<file path="src/rtl/counter_bank_pkg.sv">
// Shared constants and configuration checks for counter_bank.
// Optional channel cascading is enabled by COUNTER_BANK_CHAIN_EN.
package counter_bank_pkg;

  localparam logic MODE_WRAP = 1'b0;
  localparam logic MODE_SAT  = 1'b1;

  localparam int unsigned MAX_CH    = 16;
  localparam int unsigned MIN_WIDTH = 2;
  localparam int unsigned MAX_WIDTH = 32;

  function automatic bit cfg_ok(
    input int unsigned n_ch,
    input int unsigned width
  );
    return (n_ch >= 1) && (n_ch <= MAX_CH) &&
           (width >= MIN_WIDTH) && (width <= MAX_WIDTH);
  endfunction

endpackage

</file>
<file path="src/rtl/counter_bank_channel.sv">
// One counter channel: register, adder, wrap/saturate select,
// match detector and qualified carry-out for cascading.
module counter_bank_channel
  import counter_bank_pkg::*;
#(
  parameter int unsigned WIDTH = 8
) (
  input  logic             clk,
  input  logic             rst,
  input  logic             en_i,
  input  logic             clr_i,
  input  logic             gate_i,
  input  logic             sat_mode_i,
  input  logic [WIDTH-1:0] step_i,
  input  logic [WIDTH-1:0] cmp_val_i,
  output logic [WIDTH-1:0] cnt_o,
  output logic             wrap_o,
  output logic             match_o,
  output logic             match_nxt_o,
  output logic             carry_o
);

  logic [WIDTH:0]   sum;
  logic             upd;
  logic [WIDTH-1:0] cnt_d, cnt_q;
  logic             wrap_d, wrap_q;
  logic             match_d, match_q;

  assign sum     = {1'b0, cnt_q} + {1'b0, step_i};
  assign upd     = en_i & ~clr_i & gate_i;
  assign carry_o = upd & sum[WIDTH];

  always_comb begin
    cnt_d  = cnt_q;
    wrap_d = 1'b0;
    if (clr_i) begin
      cnt_d = '0;
    end else if (upd) begin
      if (sum[WIDTH] && (sat_mode_i == MODE_SAT)) begin
        cnt_d = '1;
      end else begin
        cnt_d  = sum[WIDTH-1:0];
        wrap_d = sum[WIDTH];
      end
    end
    // A hold at the compare value never re-fires.
    match_d = (cnt_d != cnt_q) && (cnt_d == cmp_val_i);
  end

  always_ff @(posedge clk) begin
    if (rst) begin
      cnt_q   <= '0;
      wrap_q  <= 1'b0;
      match_q <= 1'b0;
    end else begin
      cnt_q   <= cnt_d;
      wrap_q  <= wrap_d;
      match_q <= match_d;
    end
  end

  assign cnt_o       = cnt_q;
  assign wrap_o      = wrap_q;
  assign match_o     = match_q;
  assign match_nxt_o = match_d;

endmodule

</file>
<file path="src/rtl/counter_bank.sv">
// Bank of N_CH up-counters with sticky match interrupt.
// Define COUNTER_BANK_CHAIN_EN to add chain_en carry cascading.
module counter_bank
  import counter_bank_pkg::*;
#(
  parameter int unsigned N_CH  = 2,
  parameter int unsigned WIDTH = 8
) (
  input  logic                  clk,
  input  logic                  rst,
  input  logic [N_CH-1:0]       en,
  input  logic [N_CH-1:0]       clr,
  input  logic [N_CH-1:0]       sat_mode,
  input  logic [N_CH*WIDTH-1:0] step,
  input  logic [N_CH*WIDTH-1:0] cmp_val,
  input  logic                  irq_ack,
`ifdef COUNTER_BANK_CHAIN_EN
  input  logic [N_CH-1:0]       chain_en,
`endif
  output logic [N_CH*WIDTH-1:0] cnt_out,
  output logic [N_CH-1:0]       wrap_pulse,
  output logic [N_CH-1:0]       match,
  output logic                  irq
);

  if (!cfg_ok(N_CH, WIDTH)) begin : g_bad_cfg
    $error("counter_bank: N_CH or WIDTH out of range");
  end

  logic [N_CH-1:0] gate;
  logic [N_CH-1:0] carry;
  logic [N_CH-1:0] match_nxt;
  logic            irq_d, irq_q;

`ifdef COUNTER_BANK_CHAIN_EN
  // Channel i advances only on a real carry out of channel i-1.
  assign gate[0] = 1'b1;
  for (genvar i = 1; i < N_CH; i++) begin : g_chain
    assign gate[i] = ~chain_en[i] | carry[i-1];
  end
  logic unused_chain;
  assign unused_chain = chain_en[0] ^ carry[N_CH-1];
`else
  assign gate = '1;
  logic unused_carry;
  assign unused_carry = ^carry;
`endif

  for (genvar i = 0; i < N_CH; i++) begin : g_ch
    counter_bank_channel #(
      .WIDTH (WIDTH)
    ) u_ch (
      .clk         (clk),
      .rst         (rst),
      .en_i        (en[i]),
      .clr_i       (clr[i]),
      .gate_i      (gate[i]),
      .sat_mode_i  (sat_mode[i]),
      .step_i      (step[i*WIDTH +: WIDTH]),
      .cmp_val_i   (cmp_val[i*WIDTH +: WIDTH]),
      .cnt_o       (cnt_out[i*WIDTH +: WIDTH]),
      .wrap_o      (wrap_pulse[i]),
      .match_o     (match[i]),
      .match_nxt_o (match_nxt[i]),
      .carry_o     (carry[i])
    );
  end

  always_comb begin
    irq_d = irq_q;
    if (|match_nxt) begin
      irq_d = 1'b1;
    end else if (irq_ack) begin
      irq_d = 1'b0;
    end
  end

  always_ff @(posedge clk) begin
    if (rst) begin
      irq_q <= 1'b0;
    end else begin
      irq_q <= irq_d;
    end
  end

  assign irq = irq_q;

endmodule

</file>
<file path="config.mk">
export PLATFORM = asap7
export DESIGN_NAME = counter_bank
export DESIGN_NICKNAME = d
export VERILOG_FILES = /design/src/rtl/counter_bank_pkg.sv /design/src/rtl/counter_bank_channel.sv /design/src/rtl/counter_bank.sv
export SDC_FILE = /design/constraint.sdc
export NUM_CORES = 1
export LEC_CHECK = 0
export ABC_AREA = 1
export ABC_CLOCK_PERIOD_IN_PS = 320
export BUFFER_PORTS_ARGS = -buffer_cell BUFx2_ASAP7_75t_R
export CORE_ASPECT_RATIO = 1.1
export CORE_MARGIN = 2
export CORE_UTILIZATION = 52
export CORNER = BC
export CTS_CLUSTER_DIAMETER = 40
export CTS_CLUSTER_SIZE = 14
export DETAILED_ROUTE_END_ITERATION = 16
export HOLD_SLACK_MARGIN = 2.0
export MAX_ROUTING_LAYER = M5
export PLACE_DENSITY = 0.83
export SYNTH_ARGS = -nofsm -noshare
export SYNTH_HDL_FRONTEND = slang
export SYNTH_HIERARCHICAL = 1
export SYNTH_MINIMUM_KEEP_SIZE = 0
export SYNTH_SLANG_ARGS = --single-unit
export TNS_END_PERCENT = 1
</file>
<file path="constraint.sdc">
# times in ps, capacitances in fF
create_clock -name clk -period 320 [get_ports clk]
set_input_delay 48 -clock clk [delete_from_list [all_inputs] [get_ports clk]]
set_output_delay 48 -clock clk [all_outputs]
set_load 5 [all_outputs]
</file>
==> flow_summary.ini, run 1 <==
[status]
status = finished, final reports clean

[clock_tree]
postCtsSetupBuffers = 0
hold_buffers = 0
cts-root-buf = BUFx2
cts_max_level = 1
ctsResizeCount = 0
clkTransAtPathRegs_ps = 28
cts_buffers = 3
clock_path_buffers = 2
insertion_delay_ps = 37
cts_sinks = 21
cts_tree = done

[setup_path]
endpoint_kind = register
r2r-end = irq
cpLargestDelayFamily = simple AND/OR/NAND/NOR gates
cp_max_fo = 5
path_cells = INVx3, NAND2x2, FAx1, BUFx3, AOI21x1, INVx1, AOI21x1, NOR2x1, OAI21x1, AOI21x1, NOR2x1, NOR2x1, OAI21x1, NOR2x1, NAND2x2, NAND2x2, INVx2, NOR2x1, AOI21x1
r2r_slack_ps = 12
worst_path_max_delay_cell = DFFHQNx1
reg2reg_depth = 19
path_class = reg2reg
crit_end = irq
crit_arrival_ps = 335
cpMostUsedCell = NOR2x1
worst-path-stages = 19
reg2reg_from = g_ch[0].u_ch/cnt_o[0]
cp-start-kind = register
critPathLaunch = g_ch[0].u_ch/cnt_o[0]
cp.required_ps = 346
slowest_delay_ps = 45
path_buf_inv = 4

[synthesis]
yosys_warnings = 34
yosys_register_bits = 21
yosysSeqAreaShare = 0.134
syn_inst = 399
synth.avg_cell_area_um2 = 0.114
synth_cell_type_count = 29
netlist_area_um2 = 45.7

[layout]
n_antenna_cell = 0
final_nets = 509
fill_cells = 461
drive_gt1_frac = 0.328
area_delta_synth_final_pct = 14.7
multi_input_area_um2 = 35.0
layout_common_cells = NOR2x1, BUFx2, NAND2x1
seq_area_um2 = 6.12

[grt]
grt_pass1_wl_um = 1500
overflow = 0
grt_pass1_vias = 3219
gr-usage-all-layers = 0.0819
grt_max_degree = 22

[timing]
timing.fmax_ghz = 3.24
slew_headroom = 0.715
setup_ws_ps = 11.7
hold_viol_final = 0
tightest_slew_ps = 91.3
tns_ps = 0
finClkSkew_ps = 3.07
rsz0062_at_grt = no
slew_violations = 0
fin_crit_sh = 0.964
setup_viol = 0
post-route-min-period_ps = 308

[power]
pwr_density_cell_nw_per_um2 = 6770
cellLeakagePower_nw = 35.5
max-vdd-ir-drop_mv = 2.30

[flow_run]
maxCapViolations = 0

[placed_design]
routabilityCongestion = 0.651
post-place-ws_ps = 5.08
port_buffers = 61
hpwl_um = 819

[route]
drt_wl_total_um = 919
via_per_inst = 6.04
wl_m2_um = 334
wl_m4_um = 101
firstDrtPassIters = 3
drt_iter0_drc = 29
wl_per_cell_um = 1.72
postRouteAntennaNets = 0
drc_errors = 0
route.m3.wl_um = 433
routed.top_layer = M5
num_vias = 3221

[die]
rows = 35
die_h_um = 13.8
die-area_um2 = 179
start_util = 0.546
io_pins = 62
dieWidth_um = 12.9
core_um2 = 83.7

[worst_hold_path]
hold_class = in2reg
-- layer usage --
metal / GRT usage / vias to the layer above
M4: 0.0259 / 42
M2: 0.136 / 1716
M7: - / -
M3: 0.123 / 145
M5: 0.0222 / 0
M1: - / 1318
M6: - / 0
-- synthesized netlist by cell type --
master / count / area [um2]
NAND2x1: 50 / 4.37
BUFx6f: 5 / 0.729
TIEHIx1: 1 / 0.0437
XNOR2x2: 7 / 1.12
INVx1: 47 / 2.06
DFFHQNx1: 21 / 6.12
OAI22x1: 2 / 0.292
AOI21x1: 34 / 3.97
FAx1: 4 / 0.816
AND3x1: 4 / 0.350
BUFx3: 3 / 0.262
OR2x2: 6 / 0.525
NOR3x1: 6 / 0.962
XOR2x1: 10 / 1.75
OA21x2: 1 / 0.102
NAND3x1: 6 / 0.962
XNOR2x1: 9 / 1.57
OAI21x1: 40 / 4.67
AO21x1: 15 / 1.31
INVx4: 7 / 0.612
BUFx2: 4 / 0.292
NOR2x1: 64 / 5.60
NOR2x2: 6 / 0.875
INVx3: 3 / 0.219
XOR2x2: 25 / 4.01
INVx2: 6 / 0.350
AND2x2: 3 / 0.262
AND2x4: 2 / 0.292
NAND2x2: 8 / 1.17
-- layout make-up --
| cell class | instances | share of cell area |
|---|---|---|
| Clock buffer | 4 | 0.00863 |
| Inverter | 63 | 0.0626 |
| Multi-Input combinational cell | 302 | 0.669 |
| Sequential cell | 21 | 0.117 |
| Tap cell | 70 | 0.0390 |
| Tie cell | 2 | 0.00167 |
| Timing Repair Buffer | 71 | 0.103 |
-- state kept, by name, indices dropped and copies added (netlist names) --
| register | count |
|---|---|
| g_ch.u_ch/cnt_o | 16 |
| g_ch.u_ch/match_o | 2 |
| g_ch.u_ch/wrap_o | 2 |
| irq | 1 |
-- tightest hold or removal path, delay by kind of cell --
kind	cells	cell delay (ps)
simple gates	1	6
buf+inv	2	16
compound gates	1	6
-- cells by family (layout without fill, tap and decap cells) --
logic type | Yosys count | in the layout | share of synthesized area
other | 1 | 2 | 0.000958
and+or+nand+nor | 155 | 155 | 0.337
buffers and inverters | 75 | 138 | 0.0990
adders and majority gates | 4 | 4 | 0.0179
xor gates and xnor gates | 51 | 51 | 0.185
AOI/OAI and AO/OA | 92 | 92 | 0.226
DFF | 21 | 21 | 0.134
-- metrics by stage --
stage	instance area (um2)	util	hold WS, ps	instances	power (mW)
after floorplan	45.8	-	42.7	400	0.259
after global placement	51.6	0.617	50.6	526	0.287
after detailed placement	51.6	0.617	50.3	526	0.289
after CTS	52.1	0.622	25.3	530	0.355
after global routing	52.4	0.626	25.4	533	0.366
final	52.4	0.626	26.0	533	0.355
-- report_power, final --
group	switching, mW	internal [mW]
Combinational	0.102	0.0758
Clock	0.0345	0.0340
Sequential	0.00620	0.102
Total	0.143	0.212
-- worst min-delay path by stage --
stage / start / end / slack [ps] / cells past startpoint
floorplan: rst / irq / 43 / 1
global placement: irq / irq / 51 / 3
detailed placement: irq / irq / 50 / 3
CTS: irq_ack / irq / 25 / 4
global route: irq_ack / irq / 25 / 4
finish: irq_ack / irq / 26 / 4
Note: power is estimated with default switching activity, not from simulation.
==> inputs of run 2 (changes only) <==
- ABC_AREA: 1 -> default
- CORE_UTILIZATION: 52 -> 53
- PLACE_DENSITY: 0.83 -> 0.84
==> flow_summary.ini, run 2 <==
[timing]
hold_viol_final = 0
slew_headroom = 0.811
slew_violations = 0
timing.fmax_ghz = 2.94
tightest_slew_ps = 60.6
tns_ps = -26.5
finClkSkew_ps = 2.62
setup_viol = 2
setup_ws_ps = -20.6
post-route-min-period_ps = 341
whs_ps = 22.3
fin_crit_sh = 1.06
rsz0062_at_grt = yes

[synthesis]
yosys.area.top_type_share = 0.129
synth_top_area_cell = DFFHQNx1
synth_cell_type_count = 54
synth_comb_area_leader = simple AND/OR/NAND/NOR gates
netlist_area_um2 = 47.6
yosys_warnings = 34
yosys_register_bits = 21
yosys-top-cells-area = DFFHQNx1, OR3x1, AO21x1, AND2x2, INVx1
synthArstFlopShare = 0
yosys.area_share.xor_xnor = 0.0656
synth_compound_area_frac = 0.323
synth_fa_ha_area_frac = 0.0309
synth.most_common_cell = INVx1
ys_top_cells_by_count = INVx1, OR3x1, AO21x1
syn_inst = 411
dominantRegCellSynth = DFFHQNx1
yosys.area_share.simple = 0.354
yosysSeqAreaShare = 0.129
synth.avg_cell_area_um2 = 0.116

[placed_design]
placed_cells = 584
hpwl_um = 1050
port_buffers = 61
place_area_um2 = 57.3
routabilityCongestion = 0.680

[clock_tree]
insertion_delay_ps = 37
cts_sinks = 21
clkTransAtPathRegs_ps = 28
cts_max_level = 1
cts-root-buf = BUFx2
clock_path_buffers = 2
hold_buffers = 0
cts_tree = done
cts_buffers = 3

[grt]
grt_pass1_wl_um = 1960
grt_pass1_vias = 4143
overflow = 0
gr-usage-all-layers = 0.108
grt_max_degree = 13

[die]
die_h_um = 13.9
rows = 36
core_um2 = 87.1
start_util = 0.546
die-area_um2 = 182
dieWidth_um = 13.0
io_pins = 62

[layout]
drive_gt1_frac = 0.488
multi_input_area_um2 = 36.9
final_common_cell = BUFx2
area_delta_synth_final_pct = 22.2
n_antenna_cell = 0
layout_common_cells = BUFx2, BUFx3, INVx1
stdcell_count = 592
fin_area_um2 = 58.2
final_core_util = 0.668
seq_area_um2 = 6.12
final_nets = 566
largest_reg_flops = 16
fill_cells = 467

[route]
drt_wl_total_um = 1260
firstDrtPassIters = 4
via_per_inst = 7.46
postRouteAntennaNets = 0
drt_iter0_drc = 124
wl_per_cell_um = 2.14
drc_errors = 0
num_vias = 4414

[status]
violations = negative setup slack
status = finished, violations left

[setup_path]
r2r_slack_ps = -21
worst_path_max_delay_cell = DFFHQNx1
crit_arrival_ps = 370
endpoint_kind = register
path_buf_inv = 4
cp-start-kind = register
cp.required_ps = 349
path_class = reg2reg
path_cells = INVx2, NAND2x2, FAx1, INVx1, FAx1, BUFx3, INVx2, NAND2x1, OA21x2, AO21x1, AND5x1, AND5x2, AND5x2, AND3x1, AND2x2, NOR2x1, AOI21x1
cpLargestDelayFamily = simple AND/OR/NAND/NOR gates
cp_max_fo = 3
slowest_delay_ps = 46

[power]
pwr_density_cell_nw_per_um2 = 5960
cellLeakagePower_nw = 41.2
max-vdd-ir-drop_mv = 2.23

[worst_hold_path]
hold_class = in2reg

[flow_run]
maxCapViolations = 0
==> run 2: worst reg2reg max path, stage delays in order, from the launching register on <==
cell      delay [ps]
DFFHQNx1          46
INVx2             11
NAND2x2           10
FAx1              19
INVx1             17
FAx1              38
BUFx3             20
INVx2              7
NAND2x1           10
OA21x2            17
AO21x1            11
AND5x1            27
AND5x2            24
AND5x2            23
AND3x1            21
AND2x2            16
NOR2x1             9
AOI21x1            8
==> run 2: final timing paths <==
check                   startpoint                  end  cells past startpoint
max          g_ch[0].u_ch/cnt_o[0]                  irq                     17
min                    sat_mode[1]  g_ch[1].u_ch/wrap_o                      3
max reg2reg  g_ch[0].u_ch/cnt_o[0]                  irq                     17
min reg2reg                    irq                  irq                      2
==> run 2: layout make-up <==
cell class | count | area share
clock buffer | 4 | 0.00777
inverter | 56 | 0.0491
multi-input combinational | 315 | 0.634
sequential | 21 | 0.105
tap | 72 | 0.0361
tie | 5 | 0.00376
timing repair buffer | 119 | 0.164
==> run 2: power breakdown <==
group	switching (mW)	internal [mW]
clock network	0.0338	0.0340
registers	0.00444	0.102
logic	0.0887	0.0842
total	0.127	0.220
==> run 2: stage by stage <==
| stage | total power [mW] | setup slack (ps) |
|---|---|---|
| finish | 0.347 | -20.6 |
| global route | 0.356 | -32.2 |
| CTS | 0.346 | -16.7 |
| detailed placement | 0.278 | -33.0 |
| global placement | 0.275 | -27.7 |
| floorplan | 0.236 | -37.9 |
==> run 2: timing repair <==
item                       CTS  global route
gates resized for setup      1             2
pin swaps                    6             5
setup endpoints to repair    2             3
setup buffers                4             0
==> run 2: kinds of logic (layout without fill, tap and decap cells) <==
| family | Yosys count | after routing |
|---|---|---|
| compound gates | 120 | 120 |
| simple gates | 167 | 167 |
| fa+ha+maj | 9 | 9 |
| flops | 21 | 21 |
| other cells | 1 | 5 |
| buf+inv | 74 | 179 |
| xor+xnor | 19 | 19 |
==> run 2: layer usage <==
layer  wire [um]  up-vias  global-route usage
M2           386     2309               0.167
M1             -     1686                   -
M4           164       53              0.0207
M5            65        0              0.0297
M6             0        0                   -
M3           647      366               0.181
M7             0        -                   -
==> inputs of run 3 (changes only) <==
- CORE_UTILIZATION: 53 -> 51
- PLACE_DENSITY: 0.84 -> 0.83
- SYNTH_HIERARCHICAL: 1 -> default
- SYNTH_MINIMUM_KEEP_SIZE: 0 -> default
==> flow_summary.ini, run 3 <==
[route]
num_vias = 3311
wl_m4_um = 96
drc_errors = 0
postRouteAntennaNets = 0
routed.top_layer = M5
drt_wl_total_um = 931
drt_iter0_drc = 129
via_per_inst = 6.77
wl_per_cell_um = 1.90
firstDrtPassIters = 4
wl_m2_um = 321
route.m3.wl_um = 454

[grt]
grt_pass1_vias = 3216
overflow = 0
grt_pass1_wl_um = 1480
gr-usage-all-layers = 0.0881
grt_max_degree = 14

[synthesis]
synth.most_common_cell = INVx1
netlist_area_um2 = 39.5
yosys-top-cells-area = DFFHQNx1, AO21x1, XOR2x2, XNOR2x2, OA211x2
synth.avg_cell_area_um2 = 0.118
yosysSeqAreaShare = 0.155
synth_top_area_cell = DFFHQNx1
yosys_warnings = 1
synth.net_count = 380
yosys.area.top_type_share = 0.155
syn_inst = 335
synth_cell_type_count = 48
ys_top_cells_by_count = INVx1, AO21x1, DFFHQNx1
yosys_register_bits = 21
dominantRegCellSynth = DFFHQNx1
synthArstFlopShare = 0

[clock_tree]
cts_max_level = 1
hold_buffers = 0
ctsResizeCount = 0
cts_buffers = 3
clock_path_buffers = 2
insertion_delay_ps = 35
clkTransAtPathRegs_ps = 28
cts_sinks = 21
cts-root-buf = BUFx2
cts_tree = done

[layout]
fin_area_um2 = 48.2
seq_area_um2 = 6.12
area_delta_synth_final_pct = 22.0
final_nets = 469
final_core_util = 0.650
layout_common_cells = BUFx2, BUFx3, INVx1
final_common_cell = BUFx2
fill_cells = 400
largest_reg_flops = 16
n_antenna_cell = 0
stdcell_count = 489
multi_input_area_um2 = 29.0
drive_gt1_frac = 0.518

[setup_path]
crit_arrival_ps = 362
path_class = reg2reg
cpLargestDelayFamily = simple AND/OR/NAND/NOR gates
cp.required_ps = 346
slowest_delay_ps = 45
endpoint_kind = register
path_cells = INVx2, AND2x4, INVx3, FAx1, INVx1, FAx1, AO21x1, AO21x1, XNOR2x2, OR4x1, OA211x2, XOR2x1, OR4x1, OR3x2, NAND3x2
worst_path_max_delay_cell = DFFHQNx1
cp-start-kind = register
path_buf_inv = 3
cp_max_fo = 2

[timing]
whs_ps = 32.0
hold_viol_final = 0
setup_ws_ps = -16.2
setup_viol = 2
fin_crit_sh = 1.05
tns_ps = -26.4
slew_headroom = 0.770
timing.fmax_ghz = 2.97
tightest_slew_ps = 73.5
rsz0062_at_grt = yes
post-route-min-period_ps = 336
finClkSkew_ps = 2.92
slew_violations = 0

[placed_design]
placed_cells = 484
hpwl_um = 797
port_buffers = 61
routabilityCongestion = 0.652
place_area_um2 = 47.8
post-place-ws_ps = -29.2

[power]
pwr-share-seq = 0.313
switching_share = 0.374
switching_power_uw = 133
p_clk_frac = 0.138
intPower_uw = 222
comb_power_share = 0.549
cellLeakagePower_nw = 33.0
pwr_density_cell_nw_per_um2 = 7360
max-vdd-ir-drop_mv = 1.92
p_total_uw = 355

[status]
status = finished, violations left
violations = negative setup slack

[flow_run]
maxCapViolations = 0

[die]
start_util = 0.533
core_um2 = 74.1
dieWidth_um = 12.4
rows = 33
die-area_um2 = 164
die_h_um = 13.2
io_pins = 62

[worst_hold_path]
hold_class = in2reg
[run 3: path summary, 6_finish.rpt]
path                                            start  end  slack (ps)  depth (start not counted)
worst max-delay path            g_ch[0].u_ch.cnt_o[0]  irq         -16                         15
worst min-delay path                          irq_ack  irq          32                          3
worst max register to register  g_ch[0].u_ch.cnt_o[0]  irq         -16                         15
worst min register to register                    irq  irq          50                          2
[run 3: what timing repair did]
item                       CTS  global route
setup endpoints to repair    3             3
pin swaps                    6             1
setup buffers                1             0
[run 3: cell families after synthesis]
logic type,after synthesis,synth area share
flip-flops,21,0.155
AO/OA/AOI/OAI,107,0.337
buffers and inverters,69,0.111
adder cells (fa/ha/maj),10,0.0406
AND/OR/NAND/NOR,102,0.249
XOR/XNOR,26,0.107
[run 3: worst register-to-register path: stages (launching register included)]
cell	delay, ps
DFFHQNx1	45
INVx2	10
AND2x4	16
INVx3	5
FAx1	18
INVx1	13
FAx1	22
AO21x1	19
AO21x1	18
XNOR2x2	26
OR4x1	22
OA211x2	29
XOR2x1	19
OR4x1	22
OR3x2	30
NAND3x2	11
[run 3: power groups by stage]
stage / clock network (mW) / logic [mW] / registers, mW
after floorplan: 0 / 0.149 / 0.114
after global placement: 0 / 0.192 / 0.115
after detailed placement: 0 / 0.193 / 0.115
after CTS: 0.0496 / 0.194 / 0.111
after global routing: 0.0525 / 0.202 / 0.111
final: 0.0491 / 0.195 / 0.111
[run 3: final cells by class]
| cell class | count | area share |
|---|---|---|
| Multi-Input combinational cell | 245 | 0.603 |
| Timing Repair Buffer | 103 | 0.171 |
| Sequential cell | 21 | 0.127 |
| Inverter | 50 | 0.0530 |
| Tap cell | 66 | 0.0400 |
| Clock buffer | 4 | 0.00605 |
[run 3: metal layers]
metal | up-vias | GRT usage
M4 | 41 | 0.0181
M5 | 0 | 0.0273
M3 | 186 | 0.137
M1 | 1332 | -
M6 | 0 | -
M2 | 1752 | 0.145
M7 | - | -
